$ cat config.mk
export PLATFORM = ihp-sg13g2
export DESIGN_NAME = rr_hold_arbiter_flat
export DESIGN_NICKNAME = d
export VERILOG_FILES = /design/src/rtl/arb_pkg.sv /design/src/rtl/rr_hold_arbiter_if.sv /design/src/rtl/rr_pick.sv /design/src/rtl/rr_hold_arbiter.sv /design/src/flat_wrapper.sv
export SDC_FILE = /design/constraint.sdc
export NUM_CORES = 1
export LEC_CHECK = 0
export BUFFER_PORTS_ARGS = -buffer_cell sg13g2_buf_4
export CORE_AREA = 18 18 81 84
export DETAILED_ROUTE_END_ITERATION = 7
export DIE_AREA = 0 0 99 102
export GPL_ROUTABILITY_DRIVEN = 1
export SLEW_MARGIN = 20
export SYNTH_ARGS = -nofsm -noshare
export SYNTH_HDL_FRONTEND = slang
export SYNTH_HIERARCHICAL = 1
export SYNTH_SLANG_ARGS = --single-unit
$ cat constraint.sdc
create_clock -name Clock -period 0.9 [get_ports Clock]
set_input_delay 0.045 -clock Clock [delete_from_list [all_inputs] [get_ports Clock]]
set_output_delay 0.045 -clock Clock [all_outputs]
set_load 0.02 [all_outputs]
$ cat src/rtl/arb_pkg.sv
// Shared types and helpers for the round-robin hold arbiter.
package arb_pkg;

  // Widest requester vector any instance may use.
  localparam int unsigned MaxN = 16;

  typedef enum logic [1:0] {
    StIdle    = 2'b00,
    StGrant   = 2'b01,
    StRelease = 2'b10
  } arb_state_e;

  // One-hot vector with bit idx set; all zero when idx is outside 0..n-1.
  function automatic logic [MaxN-1:0] onehot(input int unsigned idx, input int unsigned n);
    logic [MaxN-1:0] r;
    r = MaxN'(1) << idx;
    if (idx >= n) r = '0;
    return r;
  endfunction

endpackage

$ cat src/rtl/rr_hold_arbiter_if.sv
// Requester-side bus of the round-robin hold arbiter.
interface rr_hold_arbiter_if #(
  parameter int unsigned N = 4
) ();
  localparam int unsigned IDW = $clog2(N);

  logic [N-1:0]   req;
  logic [N-1:0]   grant;
  logic           grant_valid;
  logic [IDW-1:0] grant_id;
  logic           preempt;

  modport master (
    output req,
    input  grant,
    input  grant_valid,
    input  grant_id,
    input  preempt
  );

  modport slave (
    input  req,
    output grant,
    output grant_valid,
    output grant_id,
    output preempt
  );
endinterface

$ cat src/rtl/rr_pick.sv
// Combinational round-robin pick: first requester at or after ptr, wrapping mod N.
module rr_pick #(
  parameter int unsigned N   = 4,
  parameter int unsigned IDW = $clog2(N)
) (
  input  logic [N-1:0]   req,
  input  logic [IDW-1:0] ptr,
  output logic           any,
  output logic [IDW-1:0] idx
);

  logic [2*N-1:0] dbl;
  logic [N-1:0]   rot;
  logic [IDW-1:0] off;
  logic [IDW:0]   sum;

  // Rotate so ptr lands at bit 0, take the lowest set bit, then rotate the index back.
  always_comb begin
    any = |req;
    dbl = {req, req};
    rot = dbl[ptr +: N];
    off = '0;
    for (int i = int'(N) - 1; i >= 0; i--) begin
      if (rot[i]) off = IDW'(i);
    end
    sum = {1'b0, ptr} + {1'b0, off};
    if (sum >= (IDW + 1)'(N)) sum = sum - (IDW + 1)'(N);
    idx = sum[IDW-1:0];
  end

endmodule

$ cat src/rtl/rr_hold_arbiter.sv
// Round-robin arbiter with a hold-time limit and a one-cycle turnaround between owners.
module rr_hold_arbiter
  import arb_pkg::*;
#(
  parameter int unsigned N        = 4,
  parameter int unsigned MAX_HOLD = 8
) (
  input logic         Clock,
  input logic         Resetn,
  rr_hold_arbiter_if.slave bus
);

  localparam int unsigned IDW = $clog2(N);
  localparam int unsigned HCW = $clog2(MAX_HOLD);
  localparam logic [HCW-1:0] HoldMax = HCW'(MAX_HOLD - 1);

  arb_state_e     state_q, state_d;
  logic [N-1:0]   grant_q, grant_d;
  logic           grant_valid_q, grant_valid_d;
  logic [IDW-1:0] grant_id_q, grant_id_d;
  logic           preempt_q, preempt_d;
  logic [IDW-1:0] ptr_q, ptr_d;
  logic [HCW-1:0] hold_q, hold_d;

  logic            pick_any;
  logic [IDW-1:0]  pick_idx;
  logic [MaxN-1:0] pick_oh_full;
  logic [N-1:0]    pick_oh;
  logic            owner_req;
  logic            others_req;
  logic [IDW-1:0]  ptr_next;

  rr_pick #(
    .N   (N),
    .IDW (IDW)
  ) u_pick (
    .req (bus.req),
    .ptr (ptr_q),
    .any (pick_any),
    .idx (pick_idx)
  );

  assign pick_oh_full = onehot(32'(pick_idx), N);
  assign pick_oh      = pick_oh_full[N-1:0];
  // grant_q is the owner's one-hot while in StGrant.
  assign owner_req    = |(bus.req & grant_q);
  assign others_req   = |(bus.req & ~grant_q);
  assign ptr_next     = (grant_id_q == IDW'(N - 1)) ? '0 : grant_id_q + 1'b1;

  // Next-state, grant and bookkeeping decisions.
  always_comb begin
    state_d    = state_q;
    grant_d    = grant_q;
    grant_id_d = grant_id_q;
    ptr_d      = ptr_q;
    hold_d     = hold_q;
    preempt_d  = 1'b0;

    unique case (state_q)
      StIdle, StRelease: begin
        if (pick_any) begin
          state_d    = StGrant;
          grant_d    = pick_oh;
          grant_id_d = pick_idx;
          hold_d     = '0;
        end else begin
          state_d = StIdle;
          grant_d = '0;
        end
      end
      StGrant: begin
        if (!owner_req) begin
          state_d = StRelease;
          grant_d = '0;
          ptr_d   = ptr_next;
        end else if (hold_q == HoldMax && others_req) begin
          state_d   = StRelease;
          grant_d   = '0;
          ptr_d     = ptr_next;
          preempt_d = 1'b1;
        end else if (hold_q != HoldMax) begin
          hold_d = hold_q + 1'b1;
        end
      end
      default: begin
        state_d = StIdle;
        grant_d = '0;
      end
    endcase

    grant_valid_d = |grant_d;
  end

  // State and registered outputs; reset is asynchronous so it clears mid-grant.
  always_ff @(posedge Clock or negedge Resetn) begin
    if (!Resetn) begin
      state_q       <= StIdle;
      grant_q       <= '0;
      grant_valid_q <= 1'b0;
      grant_id_q    <= '0;
      preempt_q     <= 1'b0;
      ptr_q         <= '0;
      hold_q        <= '0;
    end else begin
      state_q       <= state_d;
      grant_q       <= grant_d;
      grant_valid_q <= grant_valid_d;
      grant_id_q    <= grant_id_d;
      preempt_q     <= preempt_d;
      ptr_q         <= ptr_d;
      hold_q        <= hold_d;
    end
  end

  assign bus.grant       = grant_q;
  assign bus.grant_valid = grant_valid_q;
  assign bus.grant_id    = grant_id_q;
  assign bus.preempt     = preempt_q;

endmodule

$ cat src/flat_wrapper.sv
// flat-port wrapper written by rule: the top's interface ports become plain ports
module rr_hold_arbiter_flat import arb_pkg::*;
#(
  parameter int unsigned N        = 4,
  parameter int unsigned MAX_HOLD = 8
)
  (Clock, Resetn, bus_req, bus_grant, bus_grant_valid, bus_grant_id, bus_preempt);
  rr_hold_arbiter_if #(.N(N)) bus_i ();
  input logic Clock;
  input logic Resetn;
  input wire logic [$bits(bus_i.req)-1:0] bus_req;
  output wire logic [$bits(bus_i.grant)-1:0] bus_grant;
  output wire logic [$bits(bus_i.grant_valid)-1:0] bus_grant_valid;
  output wire logic [$bits(bus_i.grant_id)-1:0] bus_grant_id;
  output wire logic [$bits(bus_i.preempt)-1:0] bus_preempt;
  assign bus_i.req = bus_req;
  assign bus_grant = bus_i.grant;
  assign bus_grant_valid = bus_i.grant_valid;
  assign bus_grant_id = bus_i.grant_id;
  assign bus_preempt = bus_i.preempt;
  rr_hold_arbiter #(.N(N), .MAX_HOLD(MAX_HOLD)) u_core (.Clock(Clock), .Resetn(Resetn), .bus(bus_i));
endmodule
==> results of run 1 <==
cells by family (layout without fill, tap and decap cells):
logic type | Yosys count | count (layout)
multiplexers | 6 | 6
AND/OR/NAND/NOR | 32 | 32
XOR/XNOR | 1 | 1
AO/OA/AOI/OAI | 19 | 19
flip-flops | 15 | 15
buffers and inverters | 9 | 61
worst max-delay path, cell delays in order, from the launching register on:
cell and delay (ns):
sg13g2_dfrbpq_2 0.20, sg13g2_nand2b_1 0.08, sg13g2_o21ai_1 0.06, sg13g2_a221oi_1 0.23, sg13g2_buf_1 0.13, sg13g2_nand3_1 0.09, sg13g2_o21ai_1 0.06
flip-flops by register name, indices dropped and copies added, names as in the netlist:
| name | count |
|---|---|
| u_core/bus.grant | 4 |
| u_core/hold_q | 3 |
| u_core/bus.grant_id | 2 |
| u_core/ptr_q | 2 |
| u_core/state_q | 2 |
| u_core/bus.grant_valid | 1 |
| u_core/bus.preempt | 1 |
routing by layer:
metal   vias up  track usage  routed length [µm]
Metal4        0            0                  38
Metal2      330        0.102                1620
Metal5        -            0                   0
Metal1      396            -                   -
Metal3       10       0.0725                1260
cell usage after synthesis (all sizes together):
master / count / area [µm²]
a21o: 1 / 12.7
a21oi: 4 / 41.7
a221oi: 1 / 14.5
a22oi: 3 / 32.5
and2: 2 / 18.1
dfrbpq: 15 / 735
inv: 9 / 49.0
mux2: 6 / 111
nand2: 4 / 32.7
nand2b: 4 / 36.3
nand3: 2 / 18.1
nand3b: 2 / 25.4
nand4: 1 / 10.9
nor2: 2 / 14.5
nor2b: 7 / 63.5
nor4: 1 / 21.8
o21ai: 10 / 90.7
or2: 5 / 47.2
or3: 2 / 25.4
xor2: 1 / 14.5
worst paths after layout:
path,from,end,slack (ns),cells past startpoint
worst max-delay path,u_core/ptr_q[0]$_DFFE_PN0P_,u_core/bus.grant[3]$_DFF_PN0_,-0.10,6
worst min-delay path,Resetn,u_core/bus.grant[2]$_DFF_PN0_,0.08,1
worst max register to register,u_core/ptr_q[0]$_DFFE_PN0P_,u_core/bus.grant[3]$_DFF_PN0_,-0.10,6
worst min register to register,u_core/bus.grant_id[0]$_DFFE_PN0P_,u_core/bus.grant_id[0]$_DFFE_PN0P_,0.34,2
max in group asynchronous,Resetn,u_core/bus.preempt$_DFF_PN0_,0.61,2
min in group Clock,bus_req[1],u_core/bus.grant_id[0]$_DFFE_PN0P_,0.29,6
what timing repair did:
action,4_1_cts,5_1_grt
gates resized for setup,3,3
setup endpoints to repair,8,14
pin swaps,7,7
cloned,0,0
hold buffers,0,0
setup buffers,4,3
through the flow:
step / hold slack [ns] / TNS (ns) / cells / setup WS (ns) / utilization
finish: 0.0780 / -0.425 / 134 / -0.100 / 0.485
global route: 0.0636 / -1.09 / 134 / -0.176 / 0.485
CTS: 0.0735 / -0.361 / 132 / -0.0921 / 0.476
detailed placement: 0.270 / -0.335 / 122 / -0.0923 / 0.453
global placement: 0.267 / -0.0877 / 122 / -0.0270 / 0.453
floorplan: 0.142 / -0.00263 / 82 / -0.00137 / -
layout make-up:
type                    count  share of cell area
flip-flops and latches     15               0.382
inverters                   9              0.0252
multi-input cells          58               0.331
clock inverters             1             0.00280
repair buffers             46               0.236
clock buffers               5              0.0233
power by group through the flow:
stage | registers [W] | logic [W] | clock network, W
2_1_floorplan | 0.00144 | 0.000470 | 0
3_5_place_dp | 0.00136 | 0.00106 | 0
4_1_cts | 0.00135 | 0.00111 | 0.000271
6_report | 0.00135 | 0.00116 | 0.000266
5_1_grt | 0.00137 | 0.00127 | 0.000306
3_3_place_gp | 0.00136 | 0.00102 | 0
cells in the final DEF (no fill, tap or decap), types with 2 or more instances in the layout:
| cell type | count |
|---|---|
| sg13g2_a21oi_2 | 3 |
| sg13g2_a22oi_1 | 3 |
| sg13g2_and2_1 | 2 |
| sg13g2_buf_1 | 27 |
| sg13g2_buf_2 | 9 |
| sg13g2_buf_4 | 14 |
| sg13g2_dfrbpq_1 | 11 |
| sg13g2_dfrbpq_2 | 4 |
| sg13g2_inv_1 | 10 |
| sg13g2_mux2_1 | 5 |
| sg13g2_nand2_1 | 3 |
| sg13g2_nand2b_1 | 4 |
| sg13g2_nand3_1 | 2 |
| sg13g2_nand3b_1 | 2 |
| sg13g2_nor2_1 | 2 |
| sg13g2_nor2b_1 | 7 |
| sg13g2_o21ai_1 | 10 |
| sg13g2_or2_1 | 4 |
| sg13g2_or3_1 | 2 |
==> run summary, run 1 <==
The flow ran to the end, but the final reports show violations. The final reports fail on negative setup slack. The synthesized area per cell is 17.3 µm². The total of flip-flops plus latches after synthesis is 15. The post-synthesis to final-layout area growth came out at 37.3%. The first-pass iteration count of the detailed router came out at 4.

The final critical path time including I/O delays and setup is 1.00 ns. The maximum VDD drop came out at 24000 µV. The total die area came out at 10100 µm². The routed layout has 736 vias. The number of nets with antenna violations after detailed routing came out at 0. The clock-pin slew on the worst setup and hold paths came out at 0.05 ns. The share of total power in combinational logic is 0.418. The maximum number of pins on one net before global-route repair is 9.

The largest family of logic cells by synthesized area is simple AND/OR/NAND/NOR gates. The total wire length came out at 2.92 mm. Dividing total power by cell area gives a power density of 1430 nW/µm². After global routing the overflow that remains totals 0. Yosys printed 5 warnings. After detailed routing, the average wire length per cell comes to 21.8 µm. The number of slew-limit violations in the final report is 0. The endpoint type of the worst setup path is a flop.

The clock skew is 0.00661 ns. The start-to-end type of the worst setup path is flop to flop. The share of total power dissipated in sequential elements is 0.486. The first global-routing pass estimated 4.68 mm of wire.

The number of placement rows came out at 17. The timing-limited maximum frequency is 1000 MHz. The number of clock sinks seen by CTS came out at 15. Setup repair after global routing could not meet its margin everywhere.

Of the total power, the share spent switching nets is 0.288. The die width came out at 99 µm. Data on the critical path arrives at its endpoint at 1.05 ns. The count of input and output buffers is 13.

The placed instance area is 1820 µm². The floorplan core area is 4010 µm². The total routing usage reported by global routing came out at 0.0431. Of the total power, the clock network draws 0.096. The count of mapped cells out of synthesis came out at 82. The via count of the first global-routing pass is 787. The share of the synthesized area in compound gates (AO/OA/AOI/OAI) came out at 0.136. Setup violations remaining at the end of the flow were counted as 8. STA classifies the critical path startpoint as a flop. The worst max-slew margin expressed relative to the limit came out at 0.909. The worst min-delay path category is primary input to asynchronous set/reset pin. The height of the die is 102 µm. The design draws 0.00278 W. The number of max-fanout violations in the final report is 0. The maximum fanout encountered on the critical timing path came out at 4. The number of buffers inserted during clock tree synthesis is 5. For this configuration, the core starts out at a cell density of 0.353.

In the final layout, the multi-input gates occupy 642 µm². The multiplexer fraction of the synthesized cell area came out at 0.0782. The number of different library cells used by synthesis comes to 24. The number of diodes is 0. The share of the Yosys chip area taken by registers is 0.519. The DRC violations left is 0. Dividing the final minimum period by the clock period gives 1.11.

The net load switching power came out at 0.000801 W. After synthesis the cells add up to 1420 µm². The leakage power of the design is 140 nW. The count of H-tree levels built during CTS is 2. The TritonCTS clock tree is done.

The xor/xnor share of the synthesized area is 0.0103. Of the total synthesized cell area, the portion taken by AND, OR, NAND and NOR gates is 0.222. Max-cap violations in this run came to 0. Data on the critical path is required at its endpoint by 0.95 ns. After detailed routing, the number of vias per cell comes to 5.49.

The synthesized net count came out at 88. 14 I/O pins were placed. The initial antenna violation count was 0. The HPWL reported at the end of detailed placement is 2.17 mm. Once layout is done, the placed cells without fillers occupy 1940 µm².

The cell-internal power came out at 0.00198 W. The final worst-path setup slack is -0.100 ns. The weighted congestion at the end of routability-driven global placement came out at 0.470. The final count of hold timing violations is 0. Across the placement rows, the number of tap cells is 0.

The final net count is 141. The area used by sequential logic in the layout is 742 µm². The number of DRC markers after the initial detailed-route iteration is 45. The clock latency of the later-clocked register in the worst-skew pair is 0.18 ns.

The maximum count of clock buffers along a single path is 2. For the pin with the worst max-slew slack, the measured transition is 0.227 ns. The count of filler cells inserted in the layout came out at 244. The tree is rooted in a sg13g2_buf_2. In the final layout, the share of cells above drive strength 1 is 0.261.
No activity file was read; power rests on OpenSTA's default activity.
==> inputs of run 2 (changes only) <==
--- a/config.mk
+++ b/config.mk
@@ -6,10 +6,12 @@
 export NUM_CORES = 1
 export LEC_CHECK = 0
 export BUFFER_PORTS_ARGS = -buffer_cell sg13g2_buf_4
-export CORE_AREA = 18 18 81 84
+export CELL_PAD_IN_SITES_DETAIL_PLACEMENT = 1
+export CELL_PAD_IN_SITES_GLOBAL_PLACEMENT = 2
+export CORE_UTILIZATION = 33
 export DETAILED_ROUTE_END_ITERATION = 7
-export DIE_AREA = 0 0 99 102
 export GPL_ROUTABILITY_DRIVEN = 1
+export PLACE_DENSITY_LB_ADDON = 0.1
 export SLEW_MARGIN = 20
 export SYNTH_ARGS = -nofsm -noshare
 export SYNTH_HDL_FRONTEND = slang
==> run summary, run 2 (synthesis gave the netlist of run 1 again) <==
TritonCTS built the clock tree. The final worst-path setup slack came out at -0.0628 ns (+0.0376 ns). The maximum VDD drop came to 8920 µV (-63%). The power per standard cell area is 1430 nW/µm² (-0.37%). The endpoint type of the worst setup path is a flop. The DRC violations left came out at 0 (unchanged).

The start-to-end type of the worst setup path is flop to flop. The number of nets with antenna violations after detailed routing came out at 0 (unchanged). The number of slew-limit violations in the final report is 0 (unchanged). The vias after detailed routing came out at 734 (-0.27%). The final net count came out at 143 (+1.4%).

The first-pass iteration count of the detailed router is 4 (unchanged). The endpoint required time on the critical path is 0.96 ns (about the same). The count of H-tree levels built during CTS is 2 (unchanged). The worst max-slew margin expressed relative to the limit came out at 0.924 (+0.0148). The leakage power of the design was 120 nW (-15%). The timing-limited maximum frequency came out at 1040 MHz (+3.9%).

The worst endpoint data arrival time is 1.03 ns (-0.02 ns). The cell area after layout came out at 2010 µm² (+3.3%). The total wire length is 3.12 mm (+7.1%).

The number of max-fanout violations in the final report came out at 0 (unchanged). The clock-pin slew on the worst setup and hold paths was 0.05 ns (about the same). The final count of hold timing violations is 0 (unchanged). The count of pins on the block boundary was 14 (unchanged).

The number of placement rows came out at 16 (-1). The clock latency of the later-clocked register in the worst-skew pair came out at 0.19 ns (about the same). The part of the cycle the worst path needs came out at 1.07 (-0.0418). The HPWL reported at the end of detailed placement is 2.38 mm (+9.9%). The count of input and output buffers was 13 (unchanged). The total die area came out at 10100 µm² (about the same).

The maximum number of pins on one net before global-route repair is 9 (unchanged). The number of buffers inserted during clock tree synthesis is 5 (unchanged). The final reports fail on negative setup slack. The total global routing overflow came out at 0 (unchanged). The floorplan core area came out at 3920 µm² (-2.3%). The number of clock sinks seen by CTS is 15 (unchanged). The worst hold path belongs to the class primary input to asynchronous set/reset pin. The flip-flop count of the largest register after layout was 4 (unchanged). The effective utilization at floorplan came out at 0.361 (+0.00817). The total routing usage reported by global routing is 0.0507 (+0.00758). The max-capacitance violation count came out at 0 (unchanged). The via density per instance is 5.36 (-2.5%). The post-synthesis to final-layout area growth is 41.8%. The global-route wire length before repair is 5.19 mm (+11%). The transition time of the tightest slew-check pin came out at 0.190 ns (-0.0371 ns). The final critical path time including I/O delays and setup came to 0.963 ns (-0.0376 ns). The clock skew came out at 0.00636 ns (-0.000256 ns). The library cell used most frequently in the layout, excluding fill and tap cells, is sg13g2_buf_1. The via count of the first global-routing pass is 786 (-0.13%). The number of DRC markers after the initial detailed-route iteration came out at 27 (-40%).

The height of the die was 100 µm (-1.5%). The maximum count of clock buffers along a single path came out at 2 (unchanged). Setup repair after global routing could not meet its margin everywhere. The run finished, with violations left. The initial antenna violation count came out at 0 (unchanged). The placed instance area came to 1840 µm² (+1.0%).

The count of final setup violators is 7 (-1). The maximum fanout encountered on the critical timing path came out at 4 (unchanged). The number of tapcells was 0 (unchanged). The average wire per cell in the routed design came out at 22.8 µm (+4.7%). The utilization after layout is 0.512 (+0.0274).

The top cell types in the final layout, fill and taps aside, are sg13g2_buf_1, sg13g2_buf_4, sg13g2_buf_2. The die width came out at 100 µm (+1.5%). The cell at the root of the clock tree is sg13g2_buf_2.

The weighted congestion at the end of routability-driven global placement came out at 0.452 (-3.8%). STA classifies the critical path startpoint as a flop. The number of diodes was 0 (unchanged). The overall power came out at 0.00286 W (+2.9%). The share of post-route cells with drive strength above 1 was 0.328 (+0.0673).
## run 2: cell count changes in the layout (fill, tap and decap cells not counted), sizes merged
cell,delta
buf,+3
## run 2: final timing paths
path                            slack [ns]                               start                            endpoint  cells after the start
max in group asynchronous             0.62                              Resetn        u_core/hold_q[1]$_DFFE_PN0P_                      2
worst max-delay path                 -0.06         u_core/ptr_q[1]$_DFFE_PN0P_       u_core/bus.grant[3]$_DFF_PN0_                      6
worst min-delay path                  0.08                              Resetn       u_core/bus.grant[2]$_DFF_PN0_                      1
worst min register to register        0.34  u_core/bus.grant_id[1]$_DFFE_PN0P_  u_core/bus.grant_id[1]$_DFFE_PN0P_                      1
min in group Clock                    0.27                          bus_req[1]       u_core/state_q[1]$_DFFE_PN0P_                      4
worst max register to register       -0.06         u_core/ptr_q[1]$_DFFE_PN0P_       u_core/bus.grant[3]$_DFF_PN0_                      6
## run 2: metrics by stage
| step | setup WS (ns) | hold slack, ns | setup TNS, ns | cells |
|---|---|---|---|---|
| after floorplan | -0.00137 | 0.142 | -0.00263 | 82 |
| after global placement | -0.0424 | 0.271 | -0.265 | 124 |
| after detailed placement | -0.0692 | 0.274 | -0.278 | 124 |
| after CTS | -0.0652 | 0.0743 | -0.226 | 135 |
| after global routing | -0.154 | 0.0640 | -1.08 | 137 |
| final | -0.0628 | 0.0775 | -0.221 | 137 |
## run 2: worst max-delay path, cell delays in order, from the launching register on
cell	delay, ns
sg13g2_dfrbpq_2	0.21
sg13g2_buf_8	0.08
sg13g2_buf_1	0.06
sg13g2_a221oi_1	0.20
sg13g2_buf_2	0.14
sg13g2_nand3_1	0.09
sg13g2_o21ai_1	0.05
## run 2: repair_timing
action / CTS / global route
setup endpoints to repair: 10 / 13
hold buffers: 0 / 0
setup buffers: 4 / 4
resized for setup: 7 / 9
pin swaps: 8 / 3
## run 2: layer usage
| metal | up-vias | global-route usage | wire (µm) |
|---|---|---|---|
| Metal4 | 0 | 0 | 18 |
| Metal3 | 4 | 0.0776 | 1360 |
| Metal5 | - | 0 | 0 |
| Metal1 | 405 | - | - |
| Metal2 | 325 | 0.132 | 1750 |
## run 2: report_power, final
group,total (W),switching [W],internal [W]
Combinational,0.00120,0.000536,0.000659
Clock,0.000283,0.000158,0.000126
Sequential,0.00138,0.000117,0.00127
## run 2: final cells by class
| cell class | count | area [µm²] |
|---|---|---|
| inverters | 9 | 54.4 |
| multi-input cells | 58 | 653 |
| clock inverters | 1 | 5.44 |
| clock buffers | 6 | 52.6 |
| fillers | 274 | 1910 |
| flip-flops and latches | 15 | 748 |
| repair buffers | 48 | 494 |
